--- src/rtl/speed_level_ctrl.sv ---
// Speed-level controller: button edges -> target/applied level, PWM compare and BCD percent.
// Optional slew-limited ramp toward the target when SPEED_RAMP_EN is defined.
module speed_level_ctrl #(
    parameter int LEVELS   = 7,
    parameter int CV_W     = 4,
    parameter int CV_STEP  = 2,
    parameter int PCT_STEP = 15,
    parameter int RAMP_DIV = 1000
) (
    input  logic            i_clk,
    input  logic            i_reset,
    input  logic            i_u,
    input  logic            i_d,
    input  logic            i_stop,
    output logic [3:0]      o_target,
    output logic [3:0]      o_level,
    output logic [CV_W-1:0] o_cv,
    output logic [3:0]      o_left_digit,
    output logic [3:0]      o_right_digit,
    output logic            o_at_target
);

    typedef enum logic [1:0] {
        IDLE,
        RAMP_UP,
        RAMP_DN
    } state_t;

    localparam logic [3:0] TOP = 4'(LEVELS - 1);
    localparam int PW = CV_W + 8;
    localparam logic [PW-1:0] CV_MAX = PW'((1 << CV_W) - 1);

    state_t     state;
    logic       u_q;
    logic       d_q;
    logic       up_ev;
    logic       dn_ev;
    logic [PW-1:0] prod;
    logic [7:0] pct;

    always_ff @(posedge i_clk) begin
        if (i_reset) begin
            u_q <= 1'b0;
            d_q <= 1'b0;
        end else begin
            u_q <= i_u;
            d_q <= i_d;
        end
    end

    // Simultaneous buttons cancel each other out
    assign up_ev = i_u & ~u_q & ~i_d;
    assign dn_ev = i_d & ~d_q & ~i_u;

    always_ff @(posedge i_clk) begin
        if (i_reset || i_stop) begin
            o_target <= 4'd0;
        end else if (up_ev && o_target != TOP) begin
            o_target <= o_target + 4'd1;
        end else if (dn_ev && o_target != 4'd0) begin
            o_target <= o_target - 4'd1;
        end
    end

    always_comb begin
        state = IDLE;
        if (o_level < o_target) begin
            state = RAMP_UP;
        end else if (o_level > o_target) begin
            state = RAMP_DN;
        end
    end

    assign o_at_target = (state == IDLE);

`ifdef SPEED_RAMP_EN
    localparam int CW = $clog2(RAMP_DIV);

    logic [CW-1:0] cnt;
    logic          tc;

    assign tc = (cnt == CW'(RAMP_DIV - 1));

    always_ff @(posedge i_clk) begin
        if (i_reset || i_stop) begin
            cnt     <= '0;
            o_level <= 4'd0;
        end else if (state == IDLE) begin
            cnt <= '0;
        end else if (tc) begin
            cnt     <= '0;
            o_level <= (state == RAMP_UP) ? o_level + 4'd1
                                          : o_level - 4'd1;
        end else begin
            cnt <= cnt + 1'b1;
        end
    end
`else
    always_ff @(posedge i_clk) begin
        if (i_reset || i_stop) begin
            o_level <= 4'd0;
        end else begin
            o_level <= o_target;
        end
    end
`endif

    always_comb begin
        prod = PW'(o_level) * PW'(CV_STEP);
        pct  = 8'(o_level) * 8'(PCT_STEP);
        o_cv = (prod > CV_MAX) ? CV_W'(CV_MAX) : CV_W'(prod);
        o_left_digit  = 4'(pct / 8'd10);
        o_right_digit = 4'(pct % 8'd10);
    end

endmodule
--- config.mk ---
export PLATFORM = asap7
export DESIGN_NAME = speed_level_ctrl
export DESIGN_NICKNAME = d
export VERILOG_FILES = /design/src/rtl/speed_level_ctrl.sv
export SDC_FILE = /design/constraint.sdc
export NUM_CORES = 1
export LEC_CHECK = 0
export ABC_CLOCK_PERIOD_IN_PS = 526
export BUFFER_PORTS_ARGS = -buffer_cell BUFx3_ASAP7_75t_R
export CORE_MARGIN = 2
export CORE_UTILIZATION = 47
export CORNER = WC
export CTS_CLUSTER_DIAMETER = 30
export DETAILED_ROUTE_END_ITERATION = 8
export PLACE_DENSITY = 0.76
export SYNTH_ARGS = -nofsm -noshare
export SYNTH_HDL_FRONTEND = slang
export SYNTH_SLANG_ARGS = --single-unit
--- constraint.sdc ---
# times in ps, capacitances in fF
create_clock -name i_clk -period 526 [get_ports i_clk]
set_input_delay 105.2 -clock i_clk [delete_from_list [all_inputs] [get_ports i_clk]]
set_output_delay 105.2 -clock i_clk [all_outputs]
set_load 0.5 [all_outputs]
; Word level (Yosys, flattened, before mapping)
; Cells that the tools add are included.
[word_totals]
reg_bits = 10
[op_classes]
add_sub_neg = 2
multipliers = 1
div = 2
magnitude_cmp = 3
eq_ne = 1
muxes = 5
bitwise = 8
reduce_logical = 6
[ops]
columns = operator, n
row1 = $mux W4, 3
row2 = $div A8 B4 Y8 const B, 1
row3 = $mod A8 B4 Y8 const B, 1
row4 = $mul A4 B4 Y8 const B, 1
row5 = $gt A5 B4 Y1 const B, 1
row6 = $add A4 B1 Y4 const B, 1
row7 = $and A1 B1 Y1, 4
row8 = $gt A4 B4 Y1, 1
row9 = $lt A4 B4 Y1, 1
row10 = $mux W2, 2
row11 = $ne A4 B3 Y1 const B, 1
row12 = $not A1 Y1, 4
row13 = $reduce_bool A4 Y1, 1
row14 = $sub A4 B1 Y4 const B, 1
row15 = $logic_and A1 B1 Y1, 2
row16 = $logic_not A2 Y1, 1
row17 = $reduce_bool A2 Y1, 1
row18 = $logic_or A1 B1 Y1, 1

; Logic depth before layout (Yosys ltp)
; Gate-level depths: netlist (run 1).
[logic_depth]
depth_word = 6
ltp_mapped = 7
depth_no_buf = 7

; Worst setup path after synthesis (run 1)
; No wires, ideal clock.
[synth_path]
path_type = reg2reg
startpoint = register o_target[0]
endpoint = register o_target[2]
setup_ps = 28.7
arrival_ps = 384.1
path_slack_ps = 113.2
stages_incl_launch_ff = 8
path_buffers = 0
synth_period_minus_slack_ps = 412.8
path_cell_list = DFFHQNx1 NAND2x1 OR3x1 AND2x2 FAx1 XNOR2x2 AND5x1 AO21x1
[synth_between]
elab_chain_len = 3
word_cells_on_any_way = 9
classes_between = 2 x add/sub / 1 x eq/ne / 2 x mux / 4 x reduce/logical
[synth_rtl]
columns = item, line
row1 = "start, declared", 15  ; output logic [3:0] o_target,
row2 = "start signal, assigned", 59  ; o_target <= o_target + 4'd1;
row3 = "start signal, assigned", 61  ; o_target <= o_target - 4'd1;
row4 = "$sub A4 B1 Y4, or another cell as far along", 61
row5 = "$mux W4, or another cell as far along", 60  ; end else if (dn_ev && o_target != 4'd0) begin
row6 = $mux W4 / $reduce_bool A2 Y1 (equally long branches), --
; Parallel ways exist; a longest one is shown, timed or not. The select of a mux whose other input is x is not followed.
; A chain may end at the register's enable or synchronous reset.

; Final worst setup path (run 1)
[layout_path]
startpoint = register o_level[2]
endpoint = output o_left_digit[2]
[layout_between]
elab_chain_len = 2
[layout_rtl]
columns = item, line
row1 = "start, declared", 16  ; output logic [3:0] o_level,
row2 = "start signal, assigned", 103  ; o_level <= o_target;
row3 = $mul A4 B4 Y8, 110  ; pct = 8'(o_level) * 8'(PCT_STEP);
row4 = $div A8 B4 Y8, 112  ; o_left_digit = 4'(pct / 8'd10);
row5 = "end, declared", 18  ; output logic [3:0] o_left_digit,
; Every way passes these cells.

==> metrics.txt, run 1 <==
outcome=completed; routed length on M2=roughly 64 um; CTS Buf Count=3; Tightest Pin Transition=99.0 ps; Critical Path Start Type=register; final setup TNS=0 ps; Tightest Hold Check Type=in2reg; fin crit period=452 ps; setup violators final=0; nets@finish=107; Clk Latency, worst-skew pair=57 ps; Hold Vio Cnt, Final=0; Clock transition at path regs=27 ps; first drt pass iteration count=2; final period utilization=86.0%; Detailed Place HPWL=161 um; Layout area overhead=26.3%; Hold Path End=d_q; 1st-iter DRT viols=10; CORE AREA=19.4 sq um; worst r2r path cells=7; Clock H-tree levels=1; mapped cell area=9.70 sq um; Die Height=between 8 and 9 um; routed wl M3=84 um; hold buffer count at cts=0; Placer Congestion=0.512; Hold Startpoint=i_d; CTS Root Cell=BUFx2; crit path DAT=347 ps; GR Overflow Total=0; WHS Path Cells=2; All-Layer GR Usage=3.36%; Vias/cell=5.21; Top Layer Used=M5; # diodes=0; Worst Slack Setup Final=around 74 ps; drt total wl=approximately 190 um; Yosys warnings=1; first-pass GRT wire length=300 um; pwr/cell area=between 2000 and 3000 nW/um^2; sequential area share after synthesis=a little under a third; Setup Buffers After CTS=0; Max VDD drop=1.11 mV; Peak Freq=2210 MHz; Worst R2R Setup Slack=118 ps; CTS Sinks=10; DRC violations left=0; DP Worst Slack=91.8 ps; FF+latch count, synth=10; reg-to-reg endpoint=o_target[2]; Final Slew Violations=0; row cnt=16; Avg Cell Area, Syn=~0.12 sq um; Starting Density=around 50%; IO Port Bufs=23; critical path fanouts, max=6; Fin Clk Skew=around 3.6 ps; post-synth cell types=26; Synth Instances=80; vias=between 600 and 700; Post-CTS Resized=0; I/O pin count=26; largest net degree at the start of global routing=9; Max Buffers Root-to-Sink=2; CTS tree=done; share of layout cells above drive strength 1=57.6%; fill count=123; RSZ-0062 raised after global routing=false; Avg WL per Cell=1.42 um; critical path class=reg2out; fin cells=roughly 130; ANT nets after route=0; die area=roughly 73 sq um; Reg-to-Reg Start=o_target[3]; M4 WL=28 um; placed instance count=128; Max transition margin=69.1%; Static Leakage=about 0.20 uW; max cap viols=0; Die Wd=8.54 um; crit path capture type=primary output; Critical Path RT=about 420 ps; vias in the first global route=654; fin util=63.3%
## layout by cell type, fill, tap and decap left out, drive strengths merged
master  Yosys  layout
DFFHQN     10      10
OA21        1       1
TIELO       1       2
OA211       2       2
OR3         4       4
OAI21       1       1
AND4        2       2
NAND3       1       1
NAND2       5       5
XNOR2       8       8
BUF         9      27
AND5        3       3
OR2         2       2
INV        11      11
AND2        9       9
AO21        4       4
XOR2        1       1
NOR2        2       2
FA          1       1
AND3        3       3
## layer usage
layer	global-route usage, %	vias up
M1	-	284
M2	6.24	339
M3	6.35	47
M4	2.56	13
M5	1.42	0
M6	0	0
M7	0	-
## layout make-up
type                    count  area (sq um)  area share (%)
multi-input cells          49          5.45            44.5
repair buffers             24          2.08            17.0
inverters                  11         0.554            4.52
well taps                  32         0.933            7.62
tie cells                   2        0.0875           0.714
clock buffers               3         0.219            1.79
flip-flops and latches     10          2.92            23.8
## power breakdown
group | total, uW | switching [uW] | internal [uW]
sequential | 18.9 | 0.581 | 18.3
clock | 10.0 | 5.46 | 4.56
combinational | 6.88 | 2.72 | 3.98
## sequential cells by signal, summed over array words and instances, names as in the netlist
signal,cells
o_target,4
u_q,1
d_q,1
o_level,4
## kinds of logic after synthesis
| group | count (synthesis) | share of synthesized area [%] |
|---|---|---|
| buffers and inverters | 20 | 13.2 |
| AO/OA/AOI/OAI | 8 | 8.42 |
| flip-flops | 10 | 30.1 |
| other | 1 | 0.451 |
| XOR/XNOR | 9 | 14.9 |
| adder cells (fa/ha/maj) | 1 | 2.11 |
| AND/OR/NAND/NOR | 31 | 30.8 |
## critical path: stages, from the launching register on
cell      delay (ps)
DFFHQNx1         109
INVx1             37
OR3x1             32
OA21x2            32
XNOR2x2           52
BUFx3             27
## Yosys cell counts
master / number / area share, %
OA211x2: 2 / 2.4
OA21x2: 1 / 1.1
INVx1: 8 / 3.6
XNOR2x2: 8 / 13
NAND3x1: 1 / 1.7
BUFx2: 8 / 6.0
AND3x1: 1 / 0.90
NOR2x1: 1 / 0.90
INVx2: 2 / 1.2
OR2x2: 2 / 1.8
AND2x2: 9 / 8.1
AND3x2: 2 / 2.1
AND4x1: 2 / 2.1
OR3x1: 4 / 3.6
AND5x1: 3 / 3.6
NAND2x1: 5 / 4.5
AO21x1: 3 / 2.7
NOR2x2: 1 / 1.5
INVx4: 1 / 0.90
XOR2x2: 1 / 1.7
FAx1: 1 / 2.1
TIELOx1: 1 / 0.45
OAI21x1: 1 / 1.2
BUFx6f: 1 / 1.5
DFFHQNx1: 10 / 30
AO21x2: 1 / 1.1
## worst max-delay path by stage
| stage | start | end | slack (ps) | cells past startpoint |
|---|---|---|---|---|
| after detailed placement | i_d | o_target[2] | 92 | 8 |
| after CTS | o_level[2] | o_left_digit[2] | 71 | 5 |
| after global placement | i_d | o_target[2] | 97 | 8 |
| after floorplan | o_target[0] | o_target[2] | 113 | 7 |
| after global routing | o_level[2] | o_left_digit[2] | 60 | 5 |
| final | o_level[2] | o_left_digit[2] | 74 | 5 |
## per-stage QoR
stage | total power, uW | hold slack (ps) | area (sq um)
detailed placement | 26.4 | 132 | 12.0
global route | 37.0 | 75.9 | 12.2
global placement | 26.3 | 133 | 12.0
CTS | 36.0 | 78.3 | 12.2
finish | 35.8 | 79.4 | 12.2
floorplan | 24.4 | 116 | 9.74
(Power assumes the default switching activity.)
==> inputs of run 2 (changes only) <==
--- a/config.mk
+++ b/config.mk
@@ -7,12 +7,12 @@
 export LEC_CHECK = 0
 export ABC_CLOCK_PERIOD_IN_PS = 526
 export BUFFER_PORTS_ARGS = -buffer_cell BUFx3_ASAP7_75t_R
-export CORE_MARGIN = 2
 export CORE_UTILIZATION = 47
 export CORNER = WC
 export CTS_CLUSTER_DIAMETER = 30
 export DETAILED_ROUTE_END_ITERATION = 8
 export PLACE_DENSITY = 0.76
+export SETUP_SLACK_MARGIN = 15.0
 export SYNTH_ARGS = -nofsm -noshare
 export SYNTH_HDL_FRONTEND = slang
 export SYNTH_SLANG_ARGS = --single-unit
==> metrics.txt, run 2 (same netlist as run 1, synthesis figures left out) <==
outcome=completed (unchanged); Clock transition at path regs=27 ps (about the same); biggest regs=o_level x4, o_target x4 (unchanged); CTS tree=done (unchanged); GR Util M3=9.80% (was 6.35%); IO Port Bufs=23 (unchanged); 1st-iter DRT viols=18 (was 10); Die Height=6.54 um (was 8.54 um); fin crit period=453 ps (was 452 ps); most frequent cells in the layout=BUFx3 (23), DFFHQNx1 (10), AND2x2 (9) (unchanged); Clock H-tree levels=1 (unchanged); Max Buffers Root-to-Sink=2 (unchanged); first drt pass iteration count=2 (unchanged); Reg-to-Reg Start=o_target[3] (unchanged); Critical Path Start Type=register (unchanged); most common cell after layout, fill and taps aside=BUFx3 (unchanged); worst r2r path cells=7 (unchanged); Tightest Pin Transition=102 ps (was 99.0 ps); CTS Root Cell=BUFx2 (unchanged); Worst Slack Setup Final=72.5 ps (was 73.7 ps); # diodes=0 (unchanged); DRC violations left=0 (unchanged); CTS Buf Count=3 (unchanged); final period utilization=86.2% (was 86.0%); CORE AREA=19.4 sq um (unchanged); fill count=123 (unchanged); Vias/cell=5.25 (was 5.21); Static Leakage=0.201 uW (unchanged); Hold Startpoint=i_d (unchanged); row cnt=16 (unchanged); grt M4 use=3.00% (was 2.56%); Setup Buffers After CTS=0 (unchanged); Post-CTS Resized=0 (unchanged); Critical Path RT=421 ps (about the same); first-pass GRT wire length=270 um (was 300 um); Clk Latency, worst-skew pair=57 ps (about the same); GR Overflow Total=0 (unchanged); Avg WL per Cell=1.24 um (was 1.42 um); crit path capture type=primary output (unchanged); Tightest Hold Check Type=in2reg (unchanged); pwr/cell area=2910 nW/um^2 (was 2920 nW/um^2); Die Wd=6.54 um (was 8.54 um); GR Layer Usage M2=9.38% (was 6.24%); Fin Clk Skew=3.99 ps (was 3.58 ps); drt total wl=163 um (was 186 um); die area=42.8 sq um (was 72.9 sq um); Hold Vio Cnt, Final=0 (unchanged); max cap viols=0 (unchanged); crit path launch=o_level[2] (unchanged); Layout area overhead=26.3% (unchanged); vias in the first global route=661 (was 654); critical path fanouts, max=6 (unchanged); hold buffer count at cts=0 (unchanged); final setup TNS=0 ps (unchanged); I/O pin count=26 (unchanged); share of layout cells above drive strength 1=57.6% (unchanged); Final Slew Violations=0 (unchanged); Placer Congestion=0.480 (was 0.512); CTS Sinks=10 (unchanged); Starting Density=50.1% (unchanged); Max VDD drop=0.970 mV (was 1.11 mV); Hold Slack=80.1 ps (was 79.4 ps); setup violators final=0 (unchanged); Max transition margin=68.1% (was 69.1%); Detailed Place HPWL=140 um (was 161 um); RSZ-0062 raised after global routing=false (unchanged); Peak Freq=2210 MHz (about the same); busiest grt layer=M3 (unchanged); DP Worst Slack=90.7 ps (was 91.8 ps); vias=688 (was 683); crit path DAT=348 ps (was 347 ps); critical path class=reg2out (unchanged); largest net degree at the start of global routing=9 (unchanged); WHS Path Cells=2 (unchanged); All-Layer GR Usage=5.09% (was 3.36%); nets@finish=107 (unchanged); ANT nets after route=0 (unchanged)
[run 2: power breakdown]
part | internal [uW] | total, uW | leakage [uW] | switching (uW)
clock | 4.55 | 9.86 | 0.00283 | 5.30
combinational | 3.98 | 6.87 | 0.172 | 2.71
sequential | 18.3 | 18.9 | 0.0261 | 0.591
[run 2: layout make-up]
type,instances,area (sq um),area share (%)
multi-input combinational,49,5.45,44.5
sequential,10,2.92,23.8
timing repair buffer,24,2.08,17.0
tap,32,0.933,7.62
inverter,11,0.554,4.52
clock buffer,3,0.219,1.79
tie,2,0.0875,0.714
[run 2: through the flow]
stage	total power [uW]	util (%)	instance area, sq um	std cells
global route	37.0	63.3	12.2	131
detailed placement	26.4	62.1	12.0	128
CTS	35.9	63.3	12.2	131
global placement	26.3	62.1	12.0	128
floorplan	24.4	-	9.74	81
finish	35.6	63.3	12.2	131
[run 2: path summary, 6_finish.rpt]
check	end	slack, ps
hold / removal	d_q	80
hold reg to reg	o_target[3]	132
setup / recovery	o_left_digit[2]	73
setup reg to reg	o_target[2]	119
[run 2: worst max-delay path, cell delays in order, from the launching register on]
cell and delay [ps]:
DFFHQNx1 109, INVx1 38, OR3x1 33, OA21x2 32, XNOR2x2 52, BUFx3 26
[run 2: metal layers]
metal	vias up	wire (um)
M1	284	-
M2	342	60
M3	45	74
M4	17	19
M5	0	8
M6	0	0
M7	-	0
==> inputs of run 3 (changes only) <==
--- a/config.mk
+++ b/config.mk
@@ -7,6 +7,8 @@
 export LEC_CHECK = 0
 export ABC_CLOCK_PERIOD_IN_PS = 526
 export BUFFER_PORTS_ARGS = -buffer_cell BUFx3_ASAP7_75t_R
+export CORE_ASPECT_RATIO = 1.1
+export CORE_MARGIN = 1.2
 export CORE_UTILIZATION = 47
 export CORNER = WC
 export CTS_CLUSTER_DIAMETER = 30
==> metrics.txt, run 3 (same netlist as run 1, synthesis figures left out) <==
final setup TNS=0 ps (unchanged); first-pass GRT wire length=276 um (was 270 um); DRC violations left=0 (unchanged); pwr/cell area=3130 nW/um^2 (was 2910 nW/um^2); crit path DAT=349 ps (was 348 ps); critical path fanouts, max=6 (unchanged); nets@finish=107 (unchanged); CORE AREA=19.6 sq um (was 19.4 sq um); WHS Path Cells=2 (unchanged); 1st-iter DRT viols=1 (was 18); reg-to-reg endpoint=o_target[2] (unchanged); worst r2r path cells=7 (unchanged); most frequent cells in the layout=BUFx3 (23), DFFHQNx1 (10), AND2x2 (9) (unchanged); fin crit period=455 ps (was 453 ps); Clock H-tree levels=1 (unchanged); outcome=completed (unchanged); drt total wl=162 um (was 163 um); Critical Path RT=421 ps (about the same); largest stage delay on the critical path=116 ps (was 109 ps); crit path launch=o_level[3] (was o_level[2]); Layout area overhead=28.1% (was 26.3%); # diodes=0 (unchanged); critical path class=reg2out (unchanged); Reg-to-Reg Start=o_target[3] (unchanged); Max VDD drop=0.815 mV (was 0.970 mV); share of layout cells above drive strength 1=58.0% (was 57.6%); max cap viols=0 (unchanged); All-Layer GR Usage=4.49% (was 5.09%); Pint=29.5 uW (was 26.8 uW); Vias/cell=5.13 (was 5.25); setup violators final=0 (unchanged); Setup Buffers After CTS=0 (unchanged); DP Worst Slack=93.4 ps (was 90.7 ps); Post-CTS Resized=0 (unchanged); Avg WL per Cell=1.21 um (was 1.24 um); first drt pass iteration count=2 (unchanged); crit path capture type=primary output (unchanged); Fin Clk Skew=4.94 ps (was 3.99 ps); GR Overflow Total=0 (unchanged); IO Port Bufs=23 (unchanged); CTS tree=done (unchanged); Clock power frac=34.0% (was 27.7%); Clock transition at path regs=32 ps (was 27 ps); Worst R2R Setup Slack=120 ps (was 119 ps); row cnt=17 (was 16); Max Buffers Root-to-Sink=2 (unchanged); Static Leakage=0.203 uW (was 0.201 uW); RSZ-0062 raised after global routing=false (unchanged); Tightest Pin Transition=105 ps (was 102 ps); Die Height=7.16 um (was 6.54 um); sequential cell area=2.92 sq um (unchanged); cells along the critical path=INVx1, OA211x2, OR2x2, BUFx3 (was INVx1, OR3x1, OA21x2, XNOR2x2, BUFx3); crit path to=o_left_digit[3] (was o_left_digit[2]); most common cell after layout, fill and taps aside=BUFx3 (unchanged); ANT nets after route=0 (unchanged); Final Slew Violations=0 (unchanged); biggest regs=o_level x4, o_target x4 (unchanged); largest net degree at the start of global routing=9 (unchanged); fill count=117 (was 123); Critical Path Slowest Stage Cell=DFFHQNx1 (unchanged); Die Wd=6.73 um (was 6.54 um); vias in the first global route=705 (was 661); Peak Freq=2200 MHz (was 2210 MHz); vias=688 (unchanged); Critical Path Start Type=register (unchanged); Tightest Hold Check Type=in2reg (unchanged); Starting Density=49.5% (was 50.1%); Sw Pwr=9.28 uW (was 8.60 uW); Hold Vio Cnt, Final=0 (unchanged); Clk Latency, worst-skew pair=58 ps (was 57 ps); Max transition margin=67.2% (was 68.1%); CTS Sinks=10 (unchanged); CTS Buf Count=3 (unchanged); Detailed Place HPWL=146 um (was 140 um); Total Power=38.9 uW (was 35.6 uW); Worst Slack Setup Final=71.5 ps (was 72.5 ps); CTS Root Cell=BUFx2 (unchanged); switch share=23.8% (was 24.2%); die area=48.2 sq um (was 42.8 sq um); I/O pin count=26 (unchanged); hold buffer count at cts=0 (unchanged); final period utilization=86.4% (was 86.2%); Multi-input gate area=5.45 sq um (unchanged); Placer Congestion=0.487 (was 0.480); combinational share of power=17.5% (was 19.3%); register share of total power=48.5% (was 53.0%)
[run 3: cell types whose count changed in the layout (fill, tap and decap cells not counted)]
cell / change
BUFx4f: +1
[run 3: through the flow]
stage	utilization, %	hold slack [ps]	cell area [sq um]	cells
after floorplan	-	116	9.74	81
after global placement	61.7	134	12.1	130
after detailed placement	61.7	135	12.1	130
after CTS	63.4	76.3	12.4	134
after global routing	63.4	74.2	12.4	134
final	63.4	76.9	12.4	134
[run 3: worst max-delay path: cells and delay by family (launching register included)]
kind / cells / cell delay [ps]
flip-flops: 1 / 116
AND/OR/NAND/NOR: 1 / 36
buffers and inverters: 2 / 71
AO/OA/AOI/OAI: 1 / 67
[run 3: final cells by class]
cell class / count / area share (%)
sequential: 10 / 23.5
multi-input combinational: 49 / 43.9
tie: 2 / 0.704
clock buffer: 4 / 2.70
timing repair buffer: 24 / 16.8
inverter: 11 / 4.46
tap: 34 / 7.98
[run 3: power groups by stage]
stage                     sequential, uW  combinational [uW]  clock, uW
final                               18.9                6.81       13.3
after global placement              19.5                6.79          0
after CTS                           18.9                6.85       13.4
after global routing                18.9                7.21       14.1
after floorplan                     19.5                4.96          0
after detailed placement            19.5                6.85          0
[run 3: how the worst min path moves through the flow]
stage                             end  slack (ps)         from
after floorplan                   d_q         116          i_d
after global placement    o_target[3]         134  o_target[2]
after detailed placement  o_target[3]         135  o_target[2]
after CTS                         u_q          76          i_u
after global routing              u_q          74          i_u
final                             d_q          77          i_d
[run 3: metal layers]
metal / share of wire, % / track usage (%) / wire length (um) / vias up
M1: - / - / - / 285
M2: 35 / 7.11 / 56 / 355
M3: 48 / 9.89 / 77 / 38
M4: 14 / 2.73 / 22 / 10
M5: 3.1 / 2.09 / 5 / 0
M6: 0 / 0 / 0 / 0
M7: 0 / 0 / 0 / -
